File: src/rtl/xcore_shift_pkg.sv
// Shared definitions for the xcore sequential shifter: operation codes and FSM states.
package xcore_shift_pkg;

   typedef enum logic [1:0] {
      OP_SLL = 2'b00,
      OP_SRL = 2'b01,
      OP_SRA = 2'b10,
      OP_ROR = 2'b11
   } shift_op_e;

   typedef enum logic [1:0] {
      ST_IDLE  = 2'b00,
      ST_SHIFT = 2'b01,
      ST_DONE  = 2'b10
   } shift_state_e;

endpackage

File: src/rtl/xcore_shift_step.sv
// Combinational one-step shifter: moves data by STEP bit positions in the direction
// selected by op, each result bit picked by a 4-way select over the four operations.
module xcore_shift_step
   import xcore_shift_pkg::*;
#(
   parameter int DATA_W = 32,
   parameter int STEP   = 1
) (
   input  logic [DATA_W-1:0] data,
   input  shift_op_e         op,
   output logic [DATA_W-1:0] result
);

   for (genvar i = 0; i < DATA_W; i++) begin : g_bit
      logic sll_b;
      logic srl_b;
      logic sra_b;
      logic ror_b;
      logic sel_b;

      if (i >= STEP) begin : g_sll_src
         assign sll_b = data[i-STEP];
      end else begin : g_sll_fill
         assign sll_b = 1'b0;
      end

      // Right shifts: logical fills with zero, arithmetic replicates the sign bit.
      if (i + STEP < DATA_W) begin : g_sr_src
         assign srl_b = data[i+STEP];
         assign sra_b = data[i+STEP];
      end else begin : g_sr_fill
         assign srl_b = 1'b0;
         assign sra_b = data[DATA_W-1];
      end

      assign ror_b = data[(i+STEP) % DATA_W];

      // Per-bit operation select.
      always_comb begin
         sel_b = 1'b0;
         case (op)
            OP_SLL:  sel_b = sll_b;
            OP_SRL:  sel_b = srl_b;
            OP_SRA:  sel_b = sra_b;
            OP_ROR:  sel_b = ror_b;
            default: sel_b = 1'b0;
         endcase
      end

      assign result[i] = sel_b;
   end

endmodule

File: src/rtl/xcore_shift_seq.sv
// Multi-cycle shifter (SLL/SRL/SRA/ROR) with valid/ready handshakes on both sides.
// Build option XCORE_SHIFT_FAST_EN: step 4 bits per cycle while at least 4 remain.
module xcore_shift_seq
   import xcore_shift_pkg::*;
#(
   parameter int DATA_W = 32,
   parameter int CNT_W  = 5
) (
   input  logic              clk,
   input  logic              rst,
   input  logic              in_valid,
   output logic              in_ready,
   input  logic [DATA_W-1:0] in_data,
   input  logic [CNT_W-1:0]  in_shamt,
   input  logic [1:0]        in_op,
   output logic              out_valid,
   input  logic              out_ready,
   output logic [DATA_W-1:0] out_data,
   output logic              busy
);

   shift_state_e      state_r;
   shift_state_e      state_nxt_s;
   logic [CNT_W-1:0]  cnt_r;
   logic [DATA_W-1:0] work_r;
   shift_op_e         op_r;
   logic [DATA_W-1:0] step1_data_s;
   logic [DATA_W-1:0] step_data_s;
   logic [CNT_W-1:0]  cnt_dec_s;

   xcore_shift_step #(
      .DATA_W (DATA_W),
      .STEP   (1)
   ) u_step1 (
      .data   (work_r),
      .op     (op_r),
      .result (step1_data_s)
   );

`ifdef XCORE_SHIFT_FAST_EN
   logic [DATA_W-1:0] step4_data_s;

   xcore_shift_step #(
      .DATA_W (DATA_W),
      .STEP   (4)
   ) u_step4 (
      .data   (work_r),
      .op     (op_r),
      .result (step4_data_s)
   );

   // Take the wide step while it cannot overshoot the remaining count.
   always_comb begin
      step_data_s = step1_data_s;
      cnt_dec_s   = CNT_W'(3'd1);
      if (cnt_r >= CNT_W'(3'd4)) begin
         step_data_s = step4_data_s;
         cnt_dec_s   = CNT_W'(3'd4);
      end else begin
         step_data_s = step1_data_s;
         cnt_dec_s   = CNT_W'(3'd1);
      end
   end
`else
   // Single-bit stepping only.
   always_comb begin
      step_data_s = step1_data_s;
      cnt_dec_s   = CNT_W'(3'd1);
   end
`endif

   // State register.
   always_ff @(posedge clk or posedge rst) begin
      if (rst) begin
         state_r <= ST_IDLE;
      end else begin
         state_r <= state_nxt_s;
      end
   end

   // Next-state logic; DONE always returns to IDLE so no accept can overlap a take.
   always_comb begin
      state_nxt_s = state_r;
      case (state_r)
         ST_IDLE: begin
            if (in_valid) begin
               state_nxt_s = ST_SHIFT;
            end else begin
               state_nxt_s = ST_IDLE;
            end
         end
         ST_SHIFT: begin
            if (cnt_r == {CNT_W{1'b0}}) begin
               state_nxt_s = ST_DONE;
            end else begin
               state_nxt_s = ST_SHIFT;
            end
         end
         ST_DONE: begin
            if (out_ready) begin
               state_nxt_s = ST_IDLE;
            end else begin
               state_nxt_s = ST_DONE;
            end
         end
         default: state_nxt_s = ST_IDLE;
      endcase
   end

   // Operand capture on accept, then one step per SHIFT cycle until the count is spent.
   always_ff @(posedge clk or posedge rst) begin
      if (rst) begin
         cnt_r  <= {CNT_W{1'b0}};
         work_r <= {DATA_W{1'b0}};
         op_r   <= OP_SLL;
      end else begin
         case (state_r)
            ST_IDLE: begin
               if (in_valid) begin
                  work_r <= in_data;
                  cnt_r  <= in_shamt;
                  op_r   <= shift_op_e'(in_op);
               end
            end
            ST_SHIFT: begin
               if (cnt_r != {CNT_W{1'b0}}) begin
                  work_r <= step_data_s;
                  cnt_r  <= cnt_r - cnt_dec_s;
               end
            end
            ST_DONE: begin
               work_r <= work_r;
            end
            default: begin
               cnt_r <= {CNT_W{1'b0}};
            end
         endcase
      end
   end

   // Handshake outputs decode directly from the state flops.
   always_comb begin
      in_ready  = 1'b0;
      out_valid = 1'b0;
      busy      = 1'b0;
      out_data  = work_r;
      case (state_r)
         ST_IDLE:  in_ready = 1'b1;
         ST_SHIFT: busy     = 1'b1;
         ST_DONE: begin
            out_valid = 1'b1;
            busy      = 1'b1;
         end
         default: in_ready = 1'b0;
      endcase
   end

endmodule

File: config.mk
export PLATFORM = ihp-sg13g2
export DESIGN_NAME = xcore_shift_seq
export DESIGN_NICKNAME = d
export VERILOG_FILES = /design/src/rtl/xcore_shift_pkg.sv /design/src/rtl/xcore_shift_step.sv /design/src/rtl/xcore_shift_seq.sv
export SDC_FILE = /design/constraint.sdc
export NUM_CORES = 1
export LEC_CHECK = 0
export BUFFER_PORTS_ARGS = -buffer_cell sg13g2_buf_2
export CORE_AREA = 22 22 114 117
export CTS_BUF_LIST = sg13g2_buf_8
export CTS_CLUSTER_DIAMETER = 150
export DETAILED_ROUTE_END_ITERATION = 10
export DIE_AREA = 0 0 136 139
export PLACE_DENSITY = 0.82
export SETUP_SLACK_MARGIN = 0.15
export SYNTH_ARGS = -nofsm -noshare
export SYNTH_HDL_FRONTEND = slang
export SYNTH_SLANG_ARGS = --single-unit
File: constraint.sdc
create_clock -name clk -period 1.4 [get_ports clk]
set_input_delay 0.14 -clock clk [delete_from_list [all_inputs] [get_ports clk]]
set_output_delay 0.14 -clock clk [all_outputs]
set_load 0.05 [all_outputs]
Word-level counts from Yosys, hierarchy flattened
Index checks and enable logic that the tools add are counted.

word-level totals
  output and inout bits = 35
  logic and storage cells = 71
  register bits = 41

cells by class
  multiplexer cells = 45
  reduce and logical (&&, ||, !) cells = 11
  eq/ne operators = 8
  bitwise operators = 1
  $add $sub $neg = 1

operators by type and width
  cell                 number
  $mux 32              2
  $pmux 32 s2          1
  $pmux 1 s2           31
  $pmux 5 s3           1
  $mux 5               2
  $eq 2x2->1 const B   3
  $ne 2x2->1 const B   3
  $pmux 2 s3           1
  $reduce_and 3->1     2
  $logic_not 5->1      1
  $reduce_bool 5->1    1
  $sub 5x1->5 const B  1
  $eq 2x1->1 const B   2
  $logic_not 2->1      2
  $mux 1               4
  $mux 2               2
  $reduce_and 4->1     1
  $pmux 1 s3           1
  $reduce_or 3->1      1
  $reduce_and 2->1     1
  $reduce_bool 2->1    1
  $reduce_or 2->1      1
  $not 1->1            1

Logic depth before layout (Yosys ltp)
Gate-level depths: netlist of run 1.

  depth in word-level cells = 5
  gate-level depth with buffers = 7
  depth with buffers taken out = 4

Cells and area by module
Synthesis of run 1 repeated with hierarchy kept, for this count alone.

second synthesis, totals
  cell total of the unflattened synthesis = 305
  area total of the unflattened synthesis = 4818.9 µm²

modules (own cells, without submodules)
  module            area each (µm²)  cells an instance  instances
  xcore_shift_seq   3902.7           235                1
  xcore_shift_step  916.3            70                 1

Worst setup path before layout of run 1
Ideal clock, no wire load.

  path type = reg2reg
  start = reg state_r[0]
  end = reg work_r[31] (netlist: out_data[31])
  stages on the path, launching flop included = 6
  setup slack = 224 ps
  arrival time = 1059 ps
  library setup time = 117 ps
  data required time = 1283 ps
  cell sequence = dfrbpq_1 buf_2 nor2_1 a21oi_1 a221oi_1 a21o_1

between the ends
  word-level cells in the longest chain between the ends = 3
  elaborated cells between the ends (all ways) = 8
  those cells by class = eq/ne (4); mux (1); reduce/logical (3)

ends and longest elaborated chain
  element                                                    line                    source
  from (decl)                                                xcore_shift_seq.sv:22   shift_state_e state_r;
  from (signal assigned)                                     xcore_shift_seq.sv:77   state_r <= state_nxt_s;
  $eq 2x1->1 or $logic_not 2->1 (tied branches)              xcore_shift_seq.sv:117  case (state_r)
  $ne 2x2->1 (no line) or $reduce_bool 2->1 (tied branches)  -
  $reduce_and 4->1 (no line)                                 -
  to (signal assigned)                                       xcore_shift_seq.sv:114  work_r <= {DATA_W{1'b0}};
  to (signal assigned)                                       xcore_shift_seq.sv:120  work_r <= in_data;
  to (signal assigned)                                       xcore_shift_seq.sv:127  work_r <= step_data_s;
  to (decl)                                                  xcore_shift_seq.sv:25   logic [DATA_W-1:0] work_r;

Several ways; a longest one is shown, not always the timed one.
A chain may end at the register's enable or synchronous reset.

Worst setup path in the final report of run 1
  start = reg cnt_r[2]
  end = reg work_r[17] (netlist: out_data[17])

between the ends
  word-level cells in the longest chain between the ends = 3

ends and longest elaborated chain
  element                     line                    source
  from (decl)                 xcore_shift_seq.sv:24   logic [CNT_W-1:0] cnt_r;
  from (signal assigned)      xcore_shift_seq.sv:113  cnt_r <= {CNT_W{1'b0}};
  from (signal assigned)      xcore_shift_seq.sv:121  cnt_r <= in_shamt;
  from (signal assigned)      xcore_shift_seq.sv:128  cnt_r <= cnt_r - cnt_dec_s;
  $reduce_bool 5->1           xcore_shift_seq.sv:126  if (cnt_r != {CNT_W{1'b0}}) begin
  $ne 2x2->1 (no line)        -
  $reduce_and 3->1 (no line)  -
  to (signal assigned)        xcore_shift_seq.sv:120
  to (signal assigned)        xcore_shift_seq.sv:127
  to (signal assigned)        xcore_shift_seq.sv:132  work_r <= work_r;

No other way between the ends.

==> out/results.ini, run 1 <==
[placed_design]
dp_hpwl_um=7202
routabilityCongestion=0.5425
port_buffers=77
dp_cells=295

[sta]
fin_skew_ns=0.004244
maxSlewHeadroom=0.9047
min_period_ns=1.187
tightestPinTransition_ns=0.2390
setup_tns_ns=0
setup_viol=0
drv_fanout=0
grt_setup_unrepaired=true
hold_viol=0
finalMaxSlewViolations=0
finalCritPeriodShare=0.8482
max_freq_mhz=842.1

[grt]
antenna_found_initial=0
grtUsageTotal=0.06562
grt_start_max_net_pins=9
grt_pass1_vias=1972
grt_pass1_wl_um=13340
grt_overflow_total=0

[setup_path]
crit_type=reg -> reg
reg2reg_to=out_data[17]$_DFFE_PP0P_
start_kind=register
cp.depth=6
reg2reg_slack_ns=0.21
crit_path_end_kind=register
worst-path-buf-inv=2
crit_family=simple AND/OR/NAND/NOR gates
critPathMaxFanout=7
critPathMaxStageDelay_ns=0.24
path_cells=or4_1 > or2_1 > o21ai_1 > buf_8 > buf_1 > mux2_1
ff2ff_path_depth=6
r2r_start=cnt_r[2]$_DFFE_PP0P_
cp_data_required_time_ns=1.45
cp_slowest_cell=or4_1
arrival_ns=1.24

[synthesis]
synth_top_cell_by_area=dfrbpq_1
synth_cell_type_count=22
ys_warn_count=1
syn-cell-area_sq_mm=0.004463
seq_area_frac_synth=0.4500
synth_fp_nets=250
yosys.area.top_type_share=0.4500
synth_cells=207
synth_seq_cells=41
avgSynthCellArea_sq_um=21.56
yosys-top-cells-area=dfrbpq_1 45%, mux2_1 38%, buf_16 3.0%

[cells_and_area]
instances_no_fill=315
final_util=0.6601
drive_gt1_frac=0.3333
fin_nets=353
fillers=393
syn2layout_area_growth_pct=23.01
diodes=0

[detailed_routing]
drc_errors=0
num_vias=1789
drt_iter0_markers=80
final_antenna_net_count=0
drt_pass1_iterations=4
wirelength_um=9086
viasPerCell=5.679
wire_per_inst_um=28.84

[min_path]
min_path_cells=2
min_to=state_r[1]$_DFF_PP0_
hold_class=in -> reg
hp-start=out_ready

[die]
tap_cells=0
die_x_um=136
io_pins=78
num_rows=24
die_area_sq_mm=0.01890
core_sq_mm=0.008317
start_util=0.5366
die_h_um=139

[flow_run]
cap_violations=0

[cts]
cts-root-buf=buf_8
clk_latency_ns=0.17
numCtsBuffers=9
clk_pin_slew_ns=0.03
ctsHoldBuffers=0
clock_path_buffers=2
cts_tree=done
cts.sinks=41
cts_max_level=3

[run_status]
outcome=completed

-- cells in the final DEF (no fill, tap or decap), types with 6 or more instances in the layout --
master / n
mux2_1: 93
buf_2: 85
dfrbpq_1: 38
buf_8: 14
buf_1: 13
inv_1: 12
o21ai_1: 12
a21oi_1: 8
nor2_1: 7
nand2_1: 6
-- state kept, by name (all words and copies together) (netlist names) --
register and count:
op_r 2, state_r 2, out_data 32, cnt_r 5
-- worst max-delay path by stage --
stage,from,endpoint,slack [ns]
floorplan,state_r[0]$_DFF_PP0_,out_data[31]$_DFFE_PP0P_,0.22
global placement,op_r[1]$_DFFE_PP0P_,out_data[10]$_DFFE_PP0P_,0.13
detailed placement,cnt_r[0]$_DFFE_PP0P_,out_data[22]$_DFFE_PP0P_,0.11
CTS,cnt_r[1]$_DFFE_PP0P_,cnt_r[2]$_DFFE_PP0P_,0.15
global route,cnt_r[3]$_DFFE_PP0P_,out_data[22]$_DFFE_PP0P_,0.14
finish,cnt_r[2]$_DFFE_PP0P_,out_data[17]$_DFFE_PP0P_,0.21
-- synth_stat cells --
cell type	count
mux2_1	93
dfrbpq_1	41
o21ai_1	12
a21oi_1	8
nor2_1	8
buf_2	7
nand2_1	6
inv_1	5
a21o_1	4
and2_1	3
buf_16	3
nor2b_1	3
a22oi_1	2
nand2b_1	2
nand3_1	2
nor3_1	2
a221oi_1	1
buf_1	1
buf_8	1
inv_2	1
or2_1	1
or4_1	1
-- kinds of logic (layout without fill, tap and decap cells) --
logic type / count (synthesis) / after routing / synth area share
muxes: 93 / 93 / 0.3781
DFF: 41 / 41 / 0.4500
and+or+nand+nor: 28 / 28 / 0.05244
AOI/OAI and AO/OA: 27 / 27 / 0.06015
buffers and inverters: 18 / 126 / 0.05935
-- metal layers --
metal / track usage / wire length [um] / vias up
Metal1: - / - / 989
Metal2: 0.1517 / 4504 / 779
Metal3: 0.1142 / 4375 / 21
Metal4: 0 / 205 / 0
Metal5: 0 / 0 / -
-- area by class of cell --
cell class	count	area (sq um)	area share
timing repair buffer	104	997.9	0.1818
multi-input combinational	148	2194	0.3995
inverter	6	34.47	0.006279
sequential	41	2014	0.3668
clock buffer	9	212.3	0.03866
clock inverter	7	38.10	0.006940
-- worst register-to-register path, stage by stage, from the launching register on --
cell	delay [ns]
dfrbpq_2	0.19
or4_1	0.24
or2_1	0.13
o21ai_1	0.13
buf_8	0.13
buf_1	0.10
mux2_1	0.16
-- metrics by stage --
stage	area (sq um)	setup slack, ns	hold slack, ns
after floorplan	4463	0.2244	0.2214
after global placement	5146	0.1349	0.2886
after detailed placement	5146	0.1057	0.2895
after CTS	5412	0.1524	0.1033
after global routing	5490	0.1426	0.1018
final	5490	0.2126	0.1097
-- what timing repair did --
| action | 4_1_cts | 5_1_grt |
|---|---|---|
| endpoints found under the hold margin | 0 | 0 |
| endpoints found under the setup margin | 31 | 30 |
| gates resized for setup | 4 | 9 |
| pin swaps | 2 | 3 |
| setup buffers | 0 | 4 |
Power of run 1 is left out: the tool's default activity adds up to more than one toggle a clock period on the data nets, which glitch-free logic cannot reach.
==> inputs of run 2 (changes only) <==
ABC_AREA = 1   (was unset)
CORE_AREA = 22 22 119 122   (was 22 22 114 117)
DIE_AREA = 0 0 141 144   (was 0 0 136 139)
PLACE_DENSITY = 0.79   (was 0.82)
clock period = 1 ns   (was 1.4 ns; I/O delays follow)
==> out/results.ini, run 2 <==
[run_status]
outcome=finished, violations left
violations=negative setup slack

[detailed_routing]
wirelength_um=11830
viasPerCell=5.668
drt_pass1_iterations=4
final_antenna_net_count=0
drt_iter0_markers=167
drc_errors=0
wire_per_inst_um=23.38
num_vias=2868

[setup_path]
reg2reg_slack_ns=-0.06
critPathMaxFanout=6
arrival_ns=1.12
crit_type=reg -> reg
cp_data_required_time_ns=1.06
crit_path_end_kind=register
start_kind=register

[cells_and_area]
syn2layout_area_growth_pct=40.68
drive_gt1_frac=0.3182
most-common-layout-cells=88 x buf_2, 87 x nand2_1, 53 x o21ai_1, 43 x inv_1, 38 x nand3_1
instances_no_fill=506
fin_nets=544
fillers=510
largest_register_ffs=32
final_util=0.6829
diodes=0
final_common_cell=buf_2

[min_path]
hold_class=in -> reg

[die]
start_util=0.4855
die_h_um=144
tap_cells=0
io_pins=78
core_sq_mm=0.009482
num_rows=26
die_area_sq_mm=0.02030
die_x_um=141

[synthesis]
synthTopCellsByCount=100 x nand2_1, 53 x o21ai_1, 41 x dfrbpq_1, 41 x inv_1, 38 x nand3_1
synth_fp_nets=408
synth-main-ff-cell=dfrbpq_1
yosys.area.top_type_share=0.4363
ys_warn_count=1
yosys-top-cells-area=dfrbpq_1 44%, nand2_1 16%, o21ai_1 10%
yosysMostFrequentCell=nand2_1
synth_cell_type_count=19
synth_cells=365
seq_area_frac_synth=0.4363
syn-cell-area_sq_mm=0.004603
synth_seq_cells=41
avgSynthCellArea_sq_um=12.61
synth_top_cell_by_area=dfrbpq_1

[grt]
grtUsageTotal=0.07934
grt_pass1_wl_um=18180
antenna_found_initial=0
grt_start_max_net_pins=9
grt_overflow_total=0
grt_pass1_vias=2787

[sta]
min_period_ns=1.056
hold_viol=0
tightestPinTransition_ns=0.2275
setup_viol=32
max_freq_mhz=946.7
finalMaxSlewViolations=0
drv_fanout=0
maxSlewHeadroom=0.9093
holdWs_ns=0.07314
fin_skew_ns=0.002397
finalCritPeriodShare=1.056
setup_slack_ns=-0.05630
grt_setup_unrepaired=true

[cts]
cts-root-buf=buf_8
cts_tree=done
clk_pin_slew_ns=0.03
numCtsBuffers=9
clk_latency_ns=0.18
cts.sinks=41
clock_path_buffers=2
ctsHoldBuffers=0
cts_max_level=3

[placed_design]
port_buffers=77
dp_hpwl_um=8941
dp_cells=478
place_ws_ns=-0.04418
routabilityCongestion=0.5077

[flow_run]
cap_violations=0

[power]
switching_share=0.4090
clkPwrFrac=0.095
ir_worst_vdd_v=0.02604
p_int_uw=7172
power_density_mw_per_mm2=1874
seq_power_share=0.321
leakagePower_uw=0.2326
pwr-share-comb=0.584
netSwitchingPower_uw=4964

## run 2: cell count changes after synthesis, moves of 25 or more
cell,delta
o21ai_1,+41
nand2_1,+94
a21oi_1,+25
mux2_1,-92
nand3_1,+36
inv_1,+36
## run 2: metal layers
metal / wire length [um] / part of all wire / global-route usage
Metal5: 0 / 0 / 0
Metal4: 391 / 0.033 / 0
Metal3: 4742 / 0.40 / 0.1120
Metal2: 6696 / 0.57 / 0.2171
## run 2: power groups by stage
stage                     clock (uW)  combinational, uW  sequential (uW)
after floorplan                    0               3220             4740
after global placement             0               5670             3870
after detailed placement           0               5830             3880
after CTS                       1160               6680             3880
after global routing            1230               7690             3950
final                           1160               7090             3890
## run 2: cells by family after synthesis
group                     Yosys count  synth area share
and+or+nand+nor                   170            0.2905
AOI/OAI and AO/OA                  86            0.1695
buffers and inverters              64           0.09026
DFF                                41            0.4363
xor gates and xnor gates            3          0.009460
muxes                               1          0.003942
## run 2: worst max-delay path, cell delays in order, from the launching register on
cell,delay (ns)
dfrbpq_2,0.18
nor2_2,0.06
nand3_1,0.11
o21ai_1,0.18
nand2_2,0.10
buf_8,0.11
buf_4,0.10
nand2_1,0.04
nand2_1,0.06
## run 2: layout make-up
class                      count  area, sq um  share of cell area
clock buffer                   9        212.3             0.03278
clock inverter                 7        38.10            0.005884
sequential                    41         2016              0.3113
timing repair buffer         148         1711              0.2642
multi-input combinational    260         2263              0.3494
inverter                      41        235.9             0.03642
## run 2: repair_timing
action / in CTS / in global routing
setup buffers: 11 / 1
resized for setup: 37 / 17
endpoints found under the setup margin: 44 / 44
pin swaps: 34 / 8
## run 2: metrics by stage
stage / cell area, sq um / setup TNS, ns / power [uW]
after floorplan: 4759 / -0.3233 / 7965
after global placement: 5757 / -0.1063 / 9545
after detailed placement: 5757 / -0.6561 / 9714
after CTS: 6347 / 0 / 11720
after global routing: 6476 / -3.751 / 12870
final: 6476 / -1.149 / 12140
## run 2: path summary, 6_finish.rpt
path	startpoint	end	cells past startpoint
setup reg to reg	cnt_r[0]$_DFFE_PP0P_	out_data[20]$_DFFE_PP0P_	8
max in group asynchronous	rst	out_data[8]$_DFFE_PP0P_	3
setup / recovery	cnt_r[0]$_DFFE_PP0P_	out_data[20]$_DFFE_PP0P_	8
hold reg to reg	cnt_r[3]$_DFFE_PP0P_	cnt_r[3]$_DFFE_PP0P_	2
hold / removal	out_ready	state_r[1]$_DFF_PP0_	2
min in group asynchronous	rst	out_data[22]$_DFFE_PP0P_	2
Power figures use the tool's default switching activity.
==> inputs of run 3 (changes only) <==
CORE_AREA = 24 24 133 136   (was 22 22 119 122)
DIE_AREA = 0 0 157 160   (was 0 0 141 144)
PLACE_DENSITY = unset   (was 0.79)
==> out/results.ini, run 3 (synthesis results as in run 2) <==
[placed_design]
dp_hpwl_um=9319
port_buffers=77
place_area_sq_mm=0.005817
dp_cells=486
routabilityCongestion=0.4832

[die]
start_util=0.3992
die_area_sq_mm=0.02512
num_rows=28
die_h_um=160
io_pins=78
core_sq_mm=0.01153
tap_cells=0
die_x_um=157

[sta]
finalCritPeriodShare=1.092
setup_slack_ns=-0.09196
fin_skew_ns=0.002883
hold_viol=0
max_freq_mhz=915.8
tightestPinTransition_ns=0.2100
maxSlewHeadroom=0.9162
setup_viol=36
drv_fanout=0
min_period_ns=1.092
finalMaxSlewViolations=0
grt_setup_unrepaired=true

[setup_path]
crit_type=reg -> reg
critPathMaxFanout=7
arrival_ns=1.15
ff2ff_path_depth=7
start_kind=register
reg2reg_slack_ns=-0.09
crit_path_end_kind=register
cp_data_required_time_ns=1.05

[detailed_routing]
wire_per_inst_um=23.48
metal4_wirelength_um=285
drt_iter0_markers=198
drc_errors=0
num_vias=2812
route.metal3.wl_um=5389
wl_metal2_um=6508
viasPerCell=5.418
drt_pass1_iterations=4
wirelength_um=12180
final_antenna_net_count=0

[cts]
cts.sinks=41
clk_latency_ns=0.17
cts_tree=done
clk_pin_slew_ns=0.03
clock_path_buffers=2
numCtsBuffers=9
cts-root-buf=buf_8
cts_max_level=3

[cells_and_area]
fin_area_sq_mm=0.006623
diodes=0
most-common-layout-cells=95 x buf_2, 78 x nand2_1, 53 x o21ai_1, 44 x inv_1, 40 x buf_1
final_common_cell=buf_2
instances_no_fill=519
syn2layout_area_growth_pct=43.87
fin_nets=557
largest_register_ffs=32
drive_gt1_frac=0.3295
final_util=0.5743

[run_status]
violations=negative setup slack
outcome=finished, violations left

[grt]
grt_start_max_net_pins=9
grt_pass1_vias=2842
antenna_found_initial=0
grtUsageTotal=0.06610
grt_pass1_wl_um=18730
grt_overflow_total=0

[power]
power_density_mw_per_mm2=1846
power_uw=12230
ir_worst_vdd_v=0.01801
leakagePower_uw=0.3541

[flow_run]
cap_violations=0

[min_path]
hold_class=in -> reg
min_path_cells=2

[run 3: cell types whose count changed in the layout (fill, tap and decap cells not counted), moves of 2 or more]
cell,change
buf_1,+11
buf_16,+2
buf_2,+7
buf_4,-5
buf_8,-2
inv_2,-2
nand2_1,-9
nand2_2,+9
[run 3: area by class of cell]
type / count / area (sq um)
Clock buffer: 9 / 212.3
Clock inverter: 7 / 38.10
Timing Repair Buffer: 161 / 1825
Sequential cell: 41 / 2016
Fill cell: 669 / 4910
Inverter: 41 / 237.7
Multi-Input combinational cell: 260 / 2293
[run 3: final timing paths]
| check | startpoint | end |
|---|---|---|
| worst max register to register | cnt_r[0]$_DFFE_PP0P_ | out_data[18]$_DFFE_PP0P_ |
| worst min register to register | out_data[28]$_DFFE_PP0P_ | out_data[28]$_DFFE_PP0P_ |
| worst min-delay path | out_ready | state_r[1]$_DFF_PP0_ |
| worst max-delay path | cnt_r[0]$_DFFE_PP0P_ | out_data[18]$_DFFE_PP0P_ |
| max in group asynchronous | rst | out_data[3]$_DFFE_PP0P_ |
| min in group asynchronous | rst | cnt_r[4]$_DFFE_PP0P_ |
[run 3: timing repair]
item,in CTS,in global routing
hold buffers,0,0
setup buffers,15,2
resized for setup,49,16
setup endpoints to repair,44,44
pin swaps,26,18
[run 3: routing by layer]
metal,global-route usage,share of wire,vias to the layer above
Metal1,-,-,1521
Metal2,0.1618,0.53,1237
Metal3,0.1065,0.44,54
Metal4,0.001418,0.023,0
Metal5,0,0,-
[run 3: worst max-delay path: stages (launching register included)]
cell	delay (ns)
dfrbpq_2	0.18
nor2_2	0.06
nand3_1	0.10
o21ai_1	0.19
buf_4	0.18
buf_2	0.10
nand3_1	0.09
nand2_1	0.06
[run 3: report_power, final]
| part | total [uW] | switching [uW] | internal [uW] |
|---|---|---|---|
| sequential | 3880 | 435 | 3440 |
| clock | 1140 | 459 | 682 |
| combinational | 7210 | 4080 | 3130 |
| total | 12200 | 4980 | 7250 |
[run 3: stage by stage]
step                TNS [ns]  hold WS, ns  setup slack (ns)
global placement    -0.06595       0.2435          -0.01872
global route          -3.475      0.05811           -0.1426
finish                -1.495      0.06783          -0.09196
detailed placement   -0.8164       0.2465          -0.04649
floorplan            -0.3233       0.1824          -0.01911
CTS                        0      0.05371          0.001071
